$ cat config.mk
export PLATFORM = ihp-sg13g2
export DESIGN_NAME = cycle_timer
export DESIGN_NICKNAME = d
export VERILOG_FILES = /design/src/rtl/cycle_timer.sv
export SDC_FILE = /design/constraint.sdc
export NUM_CORES = 1
export LEC_CHECK = 0
export ABC_CLOCK_PERIOD_IN_PS = 1100
export BUFFER_PORTS_ARGS = -buffer_cell sg13g2_buf_4
export CORE_AREA = 18 18 81 84
export DETAILED_ROUTE_END_ITERATION = 8
export DIE_AREA = 0 0 99 102
export GPL_TIMING_DRIVEN = 0
export PLACE_DENSITY = 0.54
export SYNTH_ARGS = -nofsm -noshare
export SYNTH_HDL_FRONTEND = slang
export SYNTH_SLANG_ARGS = --single-unit
$ cat constraint.sdc
create_clock -name clk -period 1.1 [get_ports clk]
set_input_delay 0.11 -clock clk [delete_from_list [all_inputs] [get_ports clk]]
set_output_delay 0.11 -clock clk [all_outputs]
set_load 0.01 [all_outputs]
$ cat src/rtl/cycle_timer.sv
// Loadable down-counter; done is high while the count sits at zero.
module cycle_timer #(
    parameter int WIDTH = 10
) (
    input  logic             clk,
    input  logic             rst_n,
    input  logic             load,
    input  logic [WIDTH-1:0] value,
    output logic             done
);

    logic [WIDTH-1:0] count;

    always_ff @(posedge clk) begin
        if (!rst_n) begin
            count <= '0;
        end else if (load) begin
            count <= value;
        end else if (count != '0) begin
            count <= count - 1'b1;
        end
    end

    assign done = (count == '0);

endmodule

## After elaboration in Yosys (flattened, before gate mapping)

Index checks and enable logic that the tools add are counted.

| storage, ports and cells | value |
|---|---|
| register bits | 10 |
| bits of input ports | 13 |
| output and inout bits | 1 |
| word-level logic and storage cells | 7 |

| cells by class | value |
|---|---|
| $add $sub $neg | 1 |
| muxes and demuxes | 2 |
| reduce and logical (&&, ||, !) cells | 3 |

Operators by type and width:

| cell | count |
|---|---|
| two-way mux 10 bit | 2 |
| zero test 10 bit | 1 |
| nonzero test 10 bit | 1 |
| subtractor 10 x 1 -> 10 bit (second input constant) | 1 |
| nonzero test 2 bit | 1 |

## Depth between registers and ports, before layout

| depth | value |
|---|---|
| depth in word-level cells | 3 |
| gate-level depth with buffers | 5 |

## Least setup slack after synthesis

OpenSTA, ideal clock, no wires.

| path | value |
|---|---|
| kind | register -> register |
| from | register count[0] |
| to | register count[0] |
| library setup time | 0.119 ns |
| arrival time | 0.879 ns |
| data required time | 0.981 ns |
| slack | 0.102 ns |
| stages on the path, launching flop included | 6 |
| period minus slack after synthesis | 0.998 ns |
| path through | dfrbpq_1 -> or4_2 -> or4_1 -> buf_4 -> a22oi_1 -> nor2_1 |

| between the ends | value |
|---|---|
| cells in the longest elaborated chain, start to end | 3 |
| elaborated cells on any way between the ends | 5 |
| those cells by class | add/sub: 1; mux: 2; reduce/logical: 2 |

Ends and longest elaborated chain:

| what | RTL line | text |
|---|---|---|
| start, declared | 12 | `logic [WIDTH-1:0] count;` |
| start signal, assigned | 18 | `count <= value;` |
| start signal, assigned | 20 | `count <= count - 1'b1;` |
| subtractor 10 x 1 -> 10 bit | 20 |  |
| two-way mux 10 bit | 19 | `end else if (count != '0) begin` |
| two-way mux 10 bit | 17 | `end else if (load) begin` |

Several ways; a longest one is shown, not always the timed one. The select of a mux whose other input is x is not followed.
A chain may end at the register's enable or synchronous reset.

## Final worst setup path

| path | value |
|---|---|
| from | register count[0] |
| to | output done |

| between the ends | value |
|---|---|
| cells in the longest elaborated chain, start to end | 1 |

Ends and longest elaborated chain:

| what | RTL line | text |
|---|---|---|
| zero test 10 bit | 24 | `assign done = (count == '0);` |
| end, declared | 9 | `output logic done` |

No other way between the ends.

==> run summary <==
status: finished clean
commonest non-fill, non-tap cells in the layout: 12 x buf_4, 10 x tiehi, 9 x o21ai_1
CTS Buf Count: 3
CTS tree: built
Sequential Area: 497 um2
GRT Util Overall: 3.20%
ys flop type: dfrbpq_1
design area: 1400 um2
antenna-violating nets left: 0
ANT cells: 0
CTS Hold Bufs: 0
total wire length: 2090 um
Reg clk slew, reported paths: 0.06 ns
Clk Latency, worst-skew pair: 0.16 ns
Slew Limit Headroom: 92.9%
cell types occupying the most area after synthesis: dfrbpq_1 46%, o21ai_1 7.7%, a21oi_1 5.1%
Metal3 routed WL: 852 um
area share of the largest cell type after synthesis: 46.0%
most common cell after layout, fill and taps aside: buf_4
placed instance area: 1330 um2
share of cells above drive strength 1: 25.0%
Largest register FFs: 10
Synth Instances: 70
yosys warns: 1
total gr overflow: 0
RSZ-0062 raised after global routing: true
clock tree buffer depth: 2
Fill cells: 280
Hold Path Class: in -> reg
clock root cell: buf_2
nets@finish: 115
port buffer count: 13
type of destination of the critical path: primary output
die area: 10,100 um2
post-DP HPWL: 1610 um
largest net degree at the start of global routing: 9
max-fanout violation count: 0
routability cong.: 0.470
Final Max Tran Viols: 0
Taps Inserted: 0
Post-Syn Area: 1070 um2
DRT Pass-1 Iters: 4
Period minus WS final: 1.07 ns
first-pass GRT wire length: 3490 um
WL Metal2: 1230 um
vias per cell: 5.33
sequential element share of the synthesized area: 46.0%
vias in the first global route: 558
Max VDD drop: 4.43 mV
core area: 4010 um2
# setup viols final: 0
Unique masters post-synth: 25
via count: 533
path type of the worst setup path: reg -> out
Yosys reg bits: 10
crit path DAT: 0.96 ns
final clock skew: 0.00507 ns
DRC Markers: 0
largest register by flop count: count
Metal4 WL: 12 um
multi-input logic area: 524 um2
Die H: 102 um
Largest regs: count x10
startpoint types: flip-flop
initial cell density of the core: 26.6%
Setup TNS: 0 ns
number of H-tree levels: 1
clk sinks: 10
initial antenna violation count: 0
wire per inst: 20.9 um
Die X: 99 um
Worst-Margin Slew: 0.178 ns
P_leak: 168 nW
Power per Cell Area: 612 nW/um2
num rows: 17
max-cap violations: 0
biggest area consumer among synthesized cells: dfrbpq_1
Fmax achieved: 931 MHz
starting DRC count in detailed routing: 31
final worst-path cycle share: 97.6%
Area Overhead vs Synth: 31.0%
Critical Path RT: 0.99 ns
Final Hold Viols: 0
Ports: 14
critical path fanouts, max: 2
Post-Syn Area per Cell: 15.2 um2
[final timing paths]
kind | slack (ns) | cells past startpoint | endpoint | start
worst min register to register | 0.33 | 2 | count[6]$_SDFFE_PN0P_ | count[6]$_SDFFE_PN0P_
worst max-delay path | 0.03 | 4 | done | count[0]$_SDFFE_PN0P_
worst max register to register | 0.04 | 5 | count[3]$_SDFFE_PN0P_ | count[0]$_SDFFE_PN0P_
worst min-delay path | 0.12 | 3 | count[2]$_SDFFE_PN0P_ | value[2]
[cell families (layout without fill, tap and decap cells)]
kind of cell | Yosys count | count (layout) | synth area share, %
simple gates | 31 | 31 | 27.3
compound gates | 17 | 17 | 14.8
flops | 10 | 10 | 46.0
buf+inv | 6 | 27 | 4.09
xor+xnor | 4 | 4 | 5.45
other cells | 1 | 10 | 0.681
mux | 1 | 1 | 1.70
[power by group]
group          internal [mW]  switching [mW]  total, mW
registers              0.532          0.0177      0.550
clock network         0.0544          0.0779      0.132
logic                 0.0934          0.0783      0.172
total                  0.680           0.174      0.854
[critical path: stages, from the launching register on]
cell	delay [ns]
dfrbpq_2	0.20
or4_2	0.25
or4_1	0.23
inv_2	0.05
buf_8	0.07
[per-stage QoR]
step	total power, mW	hold slack [ns]	worst slack (ns)	utilization (%)	cells
6_report	0.854	0.117	0.0259	34.8	100
5_1_grt	0.899	0.105	-0.0526	34.8	100
4_1_cts	0.862	0.113	-0.00642	35.1	100
3_5_place_dp	0.712	0.291	0.0343	33.1	93
3_3_place_gp	0.709	0.285	0.0432	32.9	92
2_1_floorplan	0.659	0.197	0.102	-	79
[timing repair]
action                     CTS  global route
setup buffers                4             1
setup endpoints to repair    1             9
resized for setup            6             2
hold endpoints to repair     0             0
pin swaps                    2             2
[cell type report]
type | count | area share [%]
Multi-Input combinational cell | 53 | 37.6
Sequential cell | 10 | 35.6
Timing Repair Buffer | 19 | 17.4
Tie cell | 10 | 5.20
Clock buffer | 3 | 1.95
Inverter | 4 | 1.69
Buffer | 1 | 0.520
[cells in the mapped netlist (all sizes together), types with 4 or more instances]
cell	count
dfrbpq	10
a21oi	6
inv	4
o21ai	9
nand3	5
nor2	6
nand2b	4
nand2	5
[per-layer routing]
layer   part of all wire [%]  global-route usage [%]
Metal4                  0.57                       0
Metal2                    59                    9.12
Metal5                     0                       0
Metal3                    41                    4.20
Power figures use the tool's default switching activity.
